`config.mk`:
```
export PLATFORM = ihp-sg13g2
export DESIGN_NAME = dram_arbiter
export DESIGN_NICKNAME = d
export VERILOG_FILES = /design/src/rtl/dram_arb_pkg.sv /design/src/rtl/dram_arb_tag_fifo.sv /design/src/rtl/dram_arbiter.sv
export SDC_FILE = /design/constraint.sdc
export NUM_CORES = 1
export LEC_CHECK = 0
export BUFFER_PORTS_ARGS = -buffer_cell sg13g2_buf_4
export CAP_MARGIN = 20
export CORE_ASPECT_RATIO = 1.2
export CORE_MARGIN = 20
export CORE_UTILIZATION = 30
export CTS_CLUSTER_SIZE = 7
export DETAILED_ROUTE_END_ITERATION = 6
export GPL_ROUTABILITY_DRIVEN = 1
export GPL_TIMING_DRIVEN = 0
export PLACE_DENSITY = 0.52
export SLEW_MARGIN = 0
export SYNTH_ARGS = -nofsm -noshare
export SYNTH_HDL_FRONTEND = slang
export SYNTH_SLANG_ARGS = --single-unit
```
`constraint.sdc`:
```
create_clock -name clk0 -period 2 [get_ports clk0]
set_input_delay 0.5 -clock clk0 [delete_from_list [all_inputs] [get_ports clk0]]
set_output_delay 0.5 -clock clk0 [all_outputs]
set_load 0.01 [all_outputs]
```
`src/rtl/dram_arb_pkg.sv`:
```
// Shared constants for the DDR2 application-interface arbiter.
package dram_arb_pkg;
  localparam int APP_DATA_W = 144;
  localparam int APP_BE_W   = 18;
  localparam int APP_ADDR_W = 32;
  localparam int READ_BEATS = 2;
endpackage

```
`src/rtl/dram_arb_tag_fifo.sv`:
```
// Synchronous tag FIFO: remembers which port issued each outstanding read,
// so that returning read beats can be routed back in issue order.
module dram_arb_tag_fifo #(
  parameter int WIDTH = 1,
  parameter int DEPTH = 16
) (
  input  logic                     clk0,
  input  logic                     rst0,
  input  logic                     push,
  input  logic [WIDTH-1:0]         push_data,
  input  logic                     pop,
  output logic [WIDTH-1:0]         pop_data,
  output logic                     full,
  output logic                     empty,
  output logic [$clog2(DEPTH):0]   count
);
  localparam int AW = $clog2(DEPTH);
  localparam int CW = AW + 1;

  logic [WIDTH-1:0] mem [DEPTH];
  logic [AW-1:0]    wr_ptr;
  logic [AW-1:0]    rd_ptr;
  logic             push_ok;
  logic             pop_ok;

  assign full     = (count == CW'(DEPTH));
  assign empty    = (count == '0);
  assign push_ok  = push && !full;
  assign pop_ok   = pop && !empty;
  assign pop_data = mem[rd_ptr];

  // Pointer and occupancy bookkeeping; push and pop together leave count unchanged.
  always_ff @(posedge clk0) begin
    if (rst0) begin
      wr_ptr <= '0;
      rd_ptr <= '0;
      count  <= '0;
    end else begin
      if (push_ok) wr_ptr <= wr_ptr + 1'b1;
      if (pop_ok)  rd_ptr <= rd_ptr + 1'b1;
      case ({push_ok, pop_ok})
        2'b10:   count <= count + 1'b1;
        2'b01:   count <= count - 1'b1;
        default: count <= count;
      endcase
    end
  end

  // Tag storage; contents are don't-care until written.
  always_ff @(posedge clk0) begin
    if (push_ok) mem[wr_ptr] <= push_data;
  end
endmodule

```
`src/rtl/dram_arbiter.sv`:
```
// Round-robin sharer of one DDR2 application interface among NUM_PORTS
// requesters: command grant, two-beat write sequencing, and in-order
// routing of two-beat read returns via a tag FIFO.
module dram_arbiter
  import dram_arb_pkg::*;
#(
  parameter int NUM_PORTS      = 2,
  parameter int PORT_BITS      = 1,
  parameter int RD_OUTSTANDING = 16
) (
  input  logic                             clk0,
  input  logic                             rst0,
  input  logic                             phy_rdy,
  input  logic [APP_ADDR_W*NUM_PORTS-1:0]  req_cmd_addr,
  input  logic [NUM_PORTS-1:0]             req_cmd_rnw,
  input  logic [NUM_PORTS-1:0]             req_cmd_valid,
  output logic [NUM_PORTS-1:0]             req_cmd_ack,
  input  logic [APP_DATA_W*NUM_PORTS-1:0]  req_wr_data,
  input  logic [APP_BE_W*NUM_PORTS-1:0]    req_wr_be,
  output logic [APP_DATA_W-1:0]            req_rd_data,
  output logic [NUM_PORTS-1:0]             req_rd_valid,
  output logic                             arb_rd_err,
  output logic [APP_ADDR_W-1:0]            app_cmd_addr,
  output logic                             app_cmd_rnw,
  output logic                             app_cmd_valid,
  output logic [APP_DATA_W-1:0]            app_wr_data,
  output logic [APP_BE_W-1:0]              app_wr_be,
  input  logic [APP_DATA_W-1:0]            app_rd_data,
  input  logic                             app_rd_valid
);
  localparam int CNT_W  = $clog2(RD_OUTSTANDING) + 1;
  localparam int BEAT_W = (READ_BEATS > 1) ? $clog2(READ_BEATS) : 1;

  logic [PORT_BITS-1:0] rr_ptr;
  logic                 wr_beat1_p1;
  logic [PORT_BITS-1:0] wr_port_p1;

  logic                 issue_ok;
  logic                 rd_room;
  logic [NUM_PORTS-1:0] eligible;
  logic [PORT_BITS:0]   pick;
  logic                 gnt_vld;
  logic [PORT_BITS-1:0] gnt_port;
  logic                 gnt_rnw;
  logic [PORT_BITS-1:0] rr_next;
  logic [PORT_BITS-1:0] data_port;
  logic                 load_data;

  logic                 tag_push;
  logic                 tag_pop;
  logic [PORT_BITS-1:0] tag_head;
  logic                 tag_full;
  logic                 tag_empty;
  logic [CNT_W-1:0]     tag_count;
  logic [BEAT_W-1:0]    rd_beat;
  logic                 rd_accept;
  logic                 rd_last;
  logic [NUM_PORTS-1:0] rd_sel;

  // First eligible port at or after start, as {found, port}.
  function automatic logic [PORT_BITS:0] rr_pick(input logic [NUM_PORTS-1:0] elig,
                                                 input logic [PORT_BITS-1:0] start);
    logic                 found;
    logic [PORT_BITS-1:0] port;
    int                   idx;
    found = 1'b0;
    port  = '0;
    for (int k = 0; k < NUM_PORTS; k++) begin
      idx = (int'(start) + k) % NUM_PORTS;
      if (!found && elig[idx]) begin
        found = 1'b1;
        port  = PORT_BITS'(idx);
      end
    end
    return {found, port};
  endfunction

  // Issue gate and round-robin grant; a read blocked by a full tag FIFO is skipped.
  always_comb begin
    issue_ok = phy_rdy && !wr_beat1_p1 && !rst0;
    rd_room  = (tag_count < CNT_W'(RD_OUTSTANDING));
    eligible = '0;
    for (int i = 0; i < NUM_PORTS; i++) begin
      eligible[i] = req_cmd_valid[i] && (!req_cmd_rnw[i] || rd_room);
    end
    pick        = rr_pick(eligible, rr_ptr);
    gnt_vld     = issue_ok && pick[PORT_BITS];
    gnt_port    = pick[PORT_BITS-1:0];
    gnt_rnw     = req_cmd_rnw[gnt_port];
    rr_next     = (gnt_port == PORT_BITS'(NUM_PORTS - 1)) ? '0 : gnt_port + 1'b1;
    req_cmd_ack = '0;
    if (gnt_vld) req_cmd_ack[gnt_port] = 1'b1;
    data_port   = wr_beat1_p1 ? wr_port_p1 : gnt_port;
    load_data   = (gnt_vld && !gnt_rnw) || wr_beat1_p1;
  end

  // Stage p1: registered command, beat0 on grant, beat1 from the remembered port the cycle after.
  always_ff @(posedge clk0) begin
    if (rst0) begin
      app_cmd_valid <= 1'b0;
      app_cmd_rnw   <= 1'b0;
      app_cmd_addr  <= '0;
      app_wr_data   <= '0;
      app_wr_be     <= '0;
      wr_beat1_p1   <= 1'b0;
      wr_port_p1    <= '0;
      rr_ptr        <= '0;
    end else begin
      app_cmd_valid <= gnt_vld;
      app_cmd_rnw   <= gnt_vld && gnt_rnw;
      app_cmd_addr  <= gnt_vld ? req_cmd_addr[gnt_port*APP_ADDR_W +: APP_ADDR_W] : '0;
      app_wr_data   <= load_data ? req_wr_data[data_port*APP_DATA_W +: APP_DATA_W] : '0;
      app_wr_be     <= load_data ? req_wr_be[data_port*APP_BE_W +: APP_BE_W] : '0;
      wr_beat1_p1   <= gnt_vld && !gnt_rnw;
      if (gnt_vld) begin
        wr_port_p1 <= gnt_port;
        rr_ptr     <= rr_next;
      end
    end
  end

  // Read-return routing: head tag selects the port; last beat of a burst retires the tag.
  always_comb begin
    rd_accept = app_rd_valid && !tag_empty;
    rd_last   = (rd_beat == BEAT_W'(READ_BEATS - 1));
    tag_pop   = rd_accept && rd_last;
    tag_push  = gnt_vld && gnt_rnw && !tag_full;
    rd_sel    = '0;
    rd_sel[tag_head] = 1'b1;
  end

  // Stage p1 of the return path: registered data/qualifier, beat counter, sticky orphan-return flag.
  always_ff @(posedge clk0) begin
    if (rst0) begin
      rd_beat      <= '0;
      req_rd_valid <= '0;
      req_rd_data  <= '0;
      arb_rd_err   <= 1'b0;
    end else begin
      if (rd_accept) rd_beat <= rd_last ? '0 : rd_beat + 1'b1;
      req_rd_valid <= rd_accept ? rd_sel : '0;
      req_rd_data  <= rd_accept ? app_rd_data : '0;
      if (app_rd_valid && tag_empty) arb_rd_err <= 1'b1;
    end
  end

  dram_arb_tag_fifo #(
    .WIDTH (PORT_BITS),
    .DEPTH (RD_OUTSTANDING)
  ) u_tag_fifo (
    .clk0      (clk0),
    .rst0      (rst0),
    .push      (tag_push),
    .push_data (gnt_port),
    .pop       (tag_pop),
    .pop_data  (tag_head),
    .full      (tag_full),
    .empty     (tag_empty),
    .count     (tag_count)
  );
endmodule

```
==> impl_metrics.tcl, run 1 <==
set metrics [dict create \
    wl_um 112000 \
    ys.flop_type "dfrbpq_1" \
    ys_top_cells_by_area "dfrbpq_1, mux2_1, inv_1" \
    synth_compound_area_share_pct 1.52 \
    crit_start "req_cmd_valid[1]" \
    synth_comb_area_leader "simple AND/OR/NAND/NOR gates" \
    synth_cell_types 33 \
    setup_ws_ns 0.0512 \
    drv_fanout 0 \
    path_clk_slew_ns 0.02 \
    cp_top_family "buffers and inverters" \
    synth.yosys.seq_area_share_pct 60.8 \
    finClkSkew_ns 0.00941 \
    drt_iter0_drc 447 \
    hold_class "reg2reg" \
    synth_top_area_cell "dfrbpq_1" \
    die_x_um 332 \
    antenna_found_initial 0 \
    setup_viol 0 \
    synth_simple_gate_area_share_pct 14.8 \
    area_growth_syn_to_layout_pct 63.2 \
    chipHeight_um 390 \
    dr_total_vias 13600 \
    syn_area_sq_mm 0.0306 \
    hpwlAfterDp_um 99200 \
    synthMuxAreaShare_pct 11.6 \
    rows 91 \
    cpMaxStageDelayCell "a221oi_1" \
    tap_cells 0 \
    grt_first_pass_wirelength_um 150000 \
    dr.pass1.iters 4 \
    route.detailed.drc 0 \
    grt_usage_pct 11.2 \
    power.density_mw_per_mm2 401 \
    overflow 0 \
    critPathMaxStageDelay_ns 0.17 \
    dieArea_sq_mm 0.129 \
    final_cell_mix "buf_4, dfrbpq_1, tiehi" \
    layout_commonest_cell "buf_4" \
    hold_viol_final 0 \
    maxSlewHeadroom_pct 85.6 \
    drv_cap 0 \
    min_period_ns 1.95 \
    path_buf_inv 5 \
    start_util_pct 30.6 \
    dp_slack_ns -0.895 \
    place_congestion 0.668 \
    io-pin-count 885 \
    holdWs_ns 0.305 \
    ys_ff_latch 380 \
    post_dp_cell_area_sq_mm 0.0469 \
    r2r_start "u_tag_fifo.count[0]" \
    hold_start "arb_rd_err" \
    tns_ns 0 \
    htreeDepth 3 \
    synth_xor_xnor_area_share_pct 0.379 \
    critPathArrivalTime_ns 1.45 \
    endpoint_kind "output port" \
    cts.sinks 380 \
    cts_tree "done" \
    coreArea_sq_mm 0.100 \
    via_per_inst 4.65 \
    crit_fanout 8 \
    cts_made_buffers 64 \
    period_share_pct 97.4 \
    final_nets 3472 \
    p_leak_nw 3560 \
    synth_top_area_share_pct 60.8 \
    ctsLongestPathBuffers 3 \
    numPortBuffers 883 \
    crit_type "in2out" \
    ys_warn_count 1 \
    ant_nets 0 \
    rsz0062_at_grt "true" \
    ir_drop_mv 11.1 \
    slew_viol_final 0 \
    cp-start-kind "input pin" \
    worst_path_most_repeated_cell "buf_4" \
    antenna_cells 0 \
    drive_above_1_share_pct 38.1 \
    grt_max_degree 9 \
    clockRootBuffer "buf_16" \
    fin_area_sq_mm 0.0500 \
    post_drt_wl_per_cell_um 38.3 \
    cp_cell_sequence "buf_4 > or2_1 > a221oi_1 > or2_2 > buf_8 > buf_2 > buf_4 > nor2_1 > buf_4" \
    syn_avg_cell_area_sq_um 20.3 \
    grt_pass1_vias 15200 \
    max_freq_mhz 513 \
    clk_latency_ns 0.30 \
    worstPathRequired_ns 1.50 \
    status "finished, final reports clean" \
    netlist_instances 1512 \
    worst_pin_slew_ns 0.361 \
]
==> metal layers <==
layer	global-route usage [%]	vias up	share of wire, %	wire, um
Metal5	0	-	0.31	343
Metal3	21.6	114	54	60500
Metal1	-	7459	-	-
Metal2	23.0	6054	45	50500
Metal4	0.0326	6	0.74	830
==> Yosys cell counts (2+ instances only) <==
master and n:
a21o_1 2, a21oi_1 40, a221oi_1 4, and2_1 147, buf_1 43, buf_16 7, buf_2 7, buf_4 20
buf_8 22, dfrbpq_1 380, inv_1 333, mux2_1 186, mux4_1 5, nand2_1 73, nand2b_1 4, nand3_1 16
nand3b_1 2, nand4_1 7, nor2_1 21, nor2b_1 11, nor3_1 84, nor3_2 80, or2_1 2, xnor2_1 3
xor2_1 5
==> final timing paths <==
kind	endpoint	slack, ns	depth (start not counted)
hold reg to reg	arb_rd_err	0.30	2
hold / removal	arb_rd_err	0.30	2
setup reg to reg	req_rd_data[119]	0.17	13
setup / recovery	req_cmd_ack[0]	0.05	9
==> sequential cells by signal (all words and copies together), names as in the netlist, named ones only <==
signal,flops
u_tag_fifo.rd_ptr,4
app_cmd_rnw,1
u_tag_fifo.mem,16
rr_ptr,1
app_wr_data,144
app_cmd_addr,32
arb_rd_err,1
u_tag_fifo.count,5
u_tag_fifo.wr_ptr,4
req_rd_data,144
app_wr_be,18
req_rd_valid,2
wr_beat1_p1,1
app_cmd_valid,1
rd_beat,1
wr_port_p1,1
==> per-stage QoR <==
step | cells | util, % | total power (W)
floorplan | 1891 | - | 0.0116
global placement | 2774 | 46.1 | 0.0128
detailed placement | 2863 | 46.7 | 0.0129
CTS | 2929 | 49.8 | 0.0201
global route | 2932 | 49.9 | 0.0206
finish | 2932 | 49.9 | 0.0201
==> repair_timing <==
item / in CTS / in global routing
gates resized for setup: 27 / 13
pin swaps: 3 / 1
hold buffers: 0 / 0
endpoints found under the setup margin: 154 / 66
setup buffers: 2 / 3
==> power by group <==
group,total (W),internal (W),switching [W]
Clock,0.00728,0.00479,0.00249
Sequential,0.0107,0.0106,0.0000576
Combinational,0.00209,0.00121,0.000880
Total,0.0201,0.0166,0.00343
==> worst reg2reg max path: stages, from the launching register on <==
cell	delay (ns)
dfrbpq_1	0.18
buf_8	0.08
nor4_2	0.23
inv_1	0.07
o21ai_1	0.10
buf_2	0.11
nor2_1	0.04
buf_4	0.10
buf_4	0.14
buf_16	0.10
buf_4	0.15
buf_16	0.11
buf_1	0.17
and2_1	0.13
==> logic make-up after synthesis <==
group	Yosys count
AO/OA/AOI/OAI	48
flip-flops	380
AND/OR/NAND/NOR	451
buffers and inverters	433
XOR/XNOR	8
multiplexers	191
other	1
==> cell type report <==
class | count | area [sq um]
Buffer | 97 | 1500
Clock buffer | 66 | 2990
Fill cell | 5761 | 50200
Inverter | 334 | 1820
Multi-Input combinational cell | 698 | 8690
Sequential cell | 380 | 18600
Tie cell | 380 | 2760
Timing Repair Buffer | 977 | 13600
(Power assumes the default switching activity.)
==> inputs of run 2 (changes only) <==
--- a/config.mk
+++ b/config.mk
@@ -5,6 +5,7 @@
 export SDC_FILE = /design/constraint.sdc
 export NUM_CORES = 1
 export LEC_CHECK = 0
+export ABC_AREA = 1
 export BUFFER_PORTS_ARGS = -buffer_cell sg13g2_buf_4
 export CAP_MARGIN = 20
 export CORE_ASPECT_RATIO = 1.2
@@ -14,7 +15,7 @@
 export DETAILED_ROUTE_END_ITERATION = 6
 export GPL_ROUTABILITY_DRIVEN = 1
 export GPL_TIMING_DRIVEN = 0
-export PLACE_DENSITY = 0.52
+export PLACE_DENSITY = 0.54
 export SLEW_MARGIN = 0
 export SYNTH_ARGS = -nofsm -noshare
 export SYNTH_HDL_FRONTEND = slang
==> impl_metrics.tcl, run 2 <==
set metrics [dict create \
    power_w 0.0200 \
    maxSlewHeadroom_pct 84.9 \
    cp-start-kind "input pin" \
    endpoint_kind "output port" \
    cts_tree "done" \
    path_buf_inv 8 \
    dr.pass1.iters 4 \
    period_share_pct 96.2 \
    finalNonFillerCells 2802 \
    crit_type "in2out" \
    place_congestion 0.663 \
    grt_max_degree 9 \
    synth_common_cells "dfrbpq_1, nor2b_1, nor2_1, a21oi_1, nand2_1" \
    largestRegisters "app_wr_data: 144 flops, req_rd_data: 144 flops, app_cmd_addr: 32 flops" \
    status "finished, final reports clean" \
    dr_total_vias 13400 \
    max_freq_mhz 520 \
    grt_pass1_vias 14600 \
    overflow 0 \
    grt_first_pass_wirelength_um 143000 \
    cp_top_family "buffers and inverters" \
    chipHeight_um 370 \
    clockRootBuffer "buf_16" \
    syn_area_sq_mm 0.0272 \
    die_x_um 315 \
    finClkSkew_ns 0.00997 \
    setup_ws_ns 0.0754 \
    p_leak_nw 3080 \
    cp_cell_sequence "buf_4 > nand2_1 > nand2_2 > inv_2 > nand2_2 > buf_8 > buf_4 > nor2_2 > buf_8 > buf_2 > buf_4 > buf_4" \
    drive_above_1_share_pct 37.6 \
    power.density_mw_per_mm2 431 \
    layout_commonest_cell "buf_4" \
    critPathArrivalTime_ns 1.42 \
    ir_drop_mv 6.66 \
    crit_fanout 8 \
    cts.sinks 380 \
    critPathMaxStageDelay_ns 0.11 \
    numPortBuffers 883 \
    worst_pin_slew_ns 0.379 \
    synth_cell_types 28 \
    setup_viol 0 \
    ant_nets 0 \
    post_dp_cell_area_sq_mm 0.0434 \
    netlist_instances 1394 \
    drv_cap 0 \
    ys_warn_count 1 \
    synth_top_area_cell "dfrbpq_1" \
    dieArea_sq_mm 0.116 \
    io-pin-count 885 \
    grt_usage_pct 11.9 \
    syn_avg_cell_area_sq_um 19.5 \
    drt_iter0_drc 613 \
    path_clk_slew_ns 0.02 \
    min_period_ns 1.92 \
    worst_path_most_repeated_cell "buf_4" \
    htreeDepth 3 \
    area_growth_syn_to_layout_pct 71.0 \
    fin_area_sq_mm 0.0465 \
    synth_top_area_share_pct 68.4 \
    ctsLongestPathBuffers 3 \
    final_cell_mix "buf_4, tiehi, dfrbpq_1" \
    antenna_cells 0 \
    cts_setup_buffers 0 \
    dp_slack_ns -0.824 \
    hpwlAfterDp_um 97000 \
    coreArea_sq_mm 0.0893 \
    antenna_found_initial 0 \
    start_util_pct 30.5 \
    slew_viol_final 0 \
    ys_top_cells_by_area "dfrbpq_1, nor2b_1, a21oi_1" \
    yosysMostFrequentCell "dfrbpq_1" \
    rows 86 \
    tns_ns 0 \
    post_drt_wl_per_cell_um 38.9 \
    cts_made_buffers 64 \
    hold_buffers 0 \
    clk_latency_ns 0.29 \
    ys.flop_type "dfrbpq_1" \
    hold_viol_final 0 \
    tap_cells 0 \
    worstPathRequired_ns 1.50 \
    ys_ff_latch 380 \
    dp.cells 2736 \
    final_nets 3342 \
    route.detailed.drc 0 \
    cpMaxStageDelayCell "buf_4" \
    via_per_inst 4.78 \
    wl_um 109000 \
    synth.yosys.seq_area_share_pct 68.4 \
    hold_class "reg2reg" \
    drv_fanout 0 \
]
-- run 2: cell types whose count changed in the layout (fill, tap and decap cells not counted), sizes merged, moves of 6 or more --
cell   previous run  this run
buf            1140      1115
nor3            164        16
o21ai             1        63
nor2b            12       313
nand4             7         1
a21oi            40       177
nor2             21       187
nand3            16         8
nand2            74        85
and2            147         0
mux2            186         0
inv             334        66
-- run 2: timing repair --
item                                    4_1_cts  5_1_grt
cloned                                        0        0
endpoints found under the setup margin      134       72
gates resized for setup                      31       26
-- run 2: cell type report --
class | count | area, sq um
Buffer | 86 | 780
Clock buffer | 66 | 2990
Fill cell | 4998 | 42700
Inverter | 66 | 406
Multi-Input combinational cell | 861 | 7450
Sequential cell | 380 | 18600
Tie cell | 380 | 2760
Timing Repair Buffer | 963 | 13500
-- run 2: metal layers --
| metal | up-vias | wire [um] | global-route usage [%] |
|---|---|---|---|
| Metal5 | - | 58 | 0 |
| Metal4 | 4 | 1190 | 0.221 |
| Metal3 | 173 | 63700 | 24.6 |
| Metal2 | 6043 | 44000 | 22.3 |
| Metal1 | 7169 | - | - |
-- run 2: kinds of logic after synthesis --
logic type      after synthesis  synth area share [%]
xor+xnor                      3                 0.160
other cells                   1                0.0267
flops                       380                  68.4
buf+inv                     152                  4.28
compound gates              240                  8.04
simple gates                618                  19.1
-- run 2: worst paths after layout --
| check | to | cells after the start | slack [ns] | from |
|---|---|---|---|---|
| min | flop | 1 | 0.28 | u_tag_fifo.rd_ptr[3] |
| max reg2reg | app_wr_data[111] | 16 | 0.14 | u_tag_fifo.count[4] |
| min reg2reg | flop | 1 | 0.28 | u_tag_fifo.rd_ptr[3] |
| max | req_cmd_ack[1] | 12 | 0.08 | req_cmd_rnw[1] |
-- run 2: where the power goes --
part           switching [W]  total (W)  internal (W)
Sequential         0.0000755     0.0108        0.0107
Combinational       0.000927    0.00205       0.00112
Clock                0.00241    0.00720       0.00479
-- run 2: stage by stage --
stage | hold slack [ns] | util (%)
4_1_cts | 0.286 | 52.0
5_1_grt | 0.288 | 52.1
6_report | 0.282 | 52.1
3_3_place_gp | 0.271 | 47.9
3_5_place_dp | 0.278 | 48.6
2_1_floorplan | 0.256 | -
==> inputs of run 3 (changes only) <==
--- a/config.mk
+++ b/config.mk
@@ -16,6 +16,7 @@
 export GPL_ROUTABILITY_DRIVEN = 1
 export GPL_TIMING_DRIVEN = 0
 export PLACE_DENSITY = 0.54
+export REMOVE_ABC_BUFFERS = 1
 export SLEW_MARGIN = 0
 export SYNTH_ARGS = -nofsm -noshare
 export SYNTH_HDL_FRONTEND = slang
==> impl_metrics.tcl, run 3 (synthesis results as in run 2) <==
set metrics [dict create \
    status "finished, final reports clean" \
    final_cell_mix "buf_4, dfrbpq_1, tiehi" \
    grt_max_degree 9 \
    cpMaxStageDelayCell "buf_4" \
    holdPathStages 2 \
    numPortBuffers 884 \
    io-pin-count 885 \
    worstPathRequired_ns 1.50 \
    grt_pass1_vias 13900 \
    path_buf_inv 7 \
    final_nets 3311 \
    power_w 0.0200 \
    min_period_ns 1.91 \
    dieArea_sq_mm 0.116 \
    power.density_mw_per_mm2 433 \
    post_drt_wl_per_cell_um 34.9 \
    tns_ns 0 \
    fin_area_sq_mm 0.0462 \
    ir_drop_mv 9.96 \
    cp-start-kind "input pin" \
    grt_first_pass_wirelength_um 129000 \
    crit_type "in2out" \
    chipHeight_um 370 \
    cts_made_buffers 64 \
    worst_path_most_repeated_cell "buf_4" \
    layout_commonest_cell "buf_4" \
    route.detailed.drc 0 \
    fill_cells 5022 \
    hold_class "reg2reg" \
    drive_above_1_share_pct 36.6 \
    cp_cell_sequence "buf_4 > buf_4 > inv_16 > nand3_1 > a21oi_2 > inv_1 > nor2_2 > buf_8 > buf_4 > buf_4" \
    cp_top_family "buffers and inverters" \
    clockRootBuffer "buf_16" \
    die_x_um 315 \
    multi_input_area_sq_mm 0.00747 \
    finClkSkew_ns 0.00459 \
    setup_ws_ns 0.0867 \
    endpoint_kind "output port" \
    critPathMaxStageDelay_ns 0.12 \
    p_leak_nw 3090 \
    ant_nets 0 \
    critPathArrivalTime_ns 1.41 \
    clk_latency_ns 0.29 \
    cts.sinks 380 \
    slew_viol_final 0 \
    antenna_cells 0 \
    r2r.worst_path.cells 15 \
    place_congestion 0.635 \
    cts_tree "done" \
    rows 86 \
    setup_viol 0 \
    htreeDepth 3 \
    hold_buffers 0 \
    path_clk_slew_ns 0.02 \
    dr.pass1.iters 5 \
    dr_total_vias 12800 \
    dp.cells 2703 \
    ctsLongestPathBuffers 3 \
    start_util_pct 30.5 \
    antenna_found_initial 1 \
    worst_pin_slew_ns 0.388 \
    drv_cap 0 \
    grt_usage_pct 10.5 \
    period_share_pct 95.7 \
    largestRegisters "app_wr_data: 144 flops, req_rd_data: 144 flops, app_cmd_addr: 32 flops" \
    crit_fanout 8 \
    dp_slack_ns -0.930 \
    maxSlewHeadroom_pct 84.5 \
    path_depth 10 \
    drt_iter0_drc 473 \
    area_growth_syn_to_layout_pct 69.7 \
    rsz0062_at_grt "false" \
    max_freq_mhz 523 \
    coreArea_sq_mm 0.0893 \
    wl_um 96600 \
    via_per_inst 4.63 \
    post_dp_cell_area_sq_mm 0.0430 \
    finalNonFillerCells 2771 \
    hold_viol_final 0 \
    drv_fanout 0 \
    hpwlAfterDp_um 84700 \
    overflow 0 \
    tap_cells 0 \
    area.sequential_sq_mm 0.0186 \
]
-- run 3: changes by cell type in the layout (fill, tap and decap cells not counted), moves of 3 or more --
cell / before / now
buf_2: 58 / 27
buf_1: 93 / 102
buf_4: 895 / 886
a21oi_1: 174 / 169
a21oi_2: 3 / 8
nor2_1: 176 / 179
nor2_2: 11 / 8
-- run 3: tightest hold or removal path: cells and delay by family, from the launching register on --
kind	cells	cell delay, ns
AND/OR/NAND/NOR	1	0.03
AO/OA/AOI/OAI	1	0.04
flip-flops	1	0.18
-- run 3: path summary, 6_finish.rpt --
check                                 endpoint  slack, ns                 from
worst max register to register   app_wr_be[12]       0.17  u_tag_fifo.count[4]
worst min register to register      arb_rd_err       0.29           arb_rd_err
worst min-delay path                arb_rd_err       0.29           arb_rd_err
worst max-delay path            req_cmd_ack[1]       0.09                 rst0
-- run 3: timing repair --
action | CTS | global route
setup endpoints to repair | 145 | 104
setup buffers | 2 | 1
pin swaps | 1 | 0
gates resized for setup | 38 | 13
-- run 3: through the flow --
stage / hold slack, ns / util [%]
floorplan: 0.256 / -
CTS: 0.288 / 51.7
detailed placement: 0.282 / 48.2
finish: 0.286 / 51.7
global route: 0.293 / 51.7
global placement: 0.275 / 47.1
-- run 3: area by class of cell --
type	count	area share [%]
tie cells	380	5.97
flip-flops and latches	380	40.3
repair buffers	1018	30.1
clock buffers	66	6.49
multi-input cells	861	16.2
inverters	66	0.880
-- run 3: per-layer routing --
layer	routed length (um)	vias up	part of all wire (%)	GRT usage, %
Metal2	41900	5638	43	21.0
Metal1	-	7093	-	-
Metal4	555	2	0.57	0
Metal3	54100	100	56	21.0
Metal5	85	-	0.088	0
-- run 3: report_power, final --
group | total (W) | internal (W) | switching [W]
Sequential | 0.0108 | 0.0107 | 0.0000731
Combinational | 0.00196 | 0.00109 | 0.000870
Clock | 0.00721 | 0.00479 | 0.00242
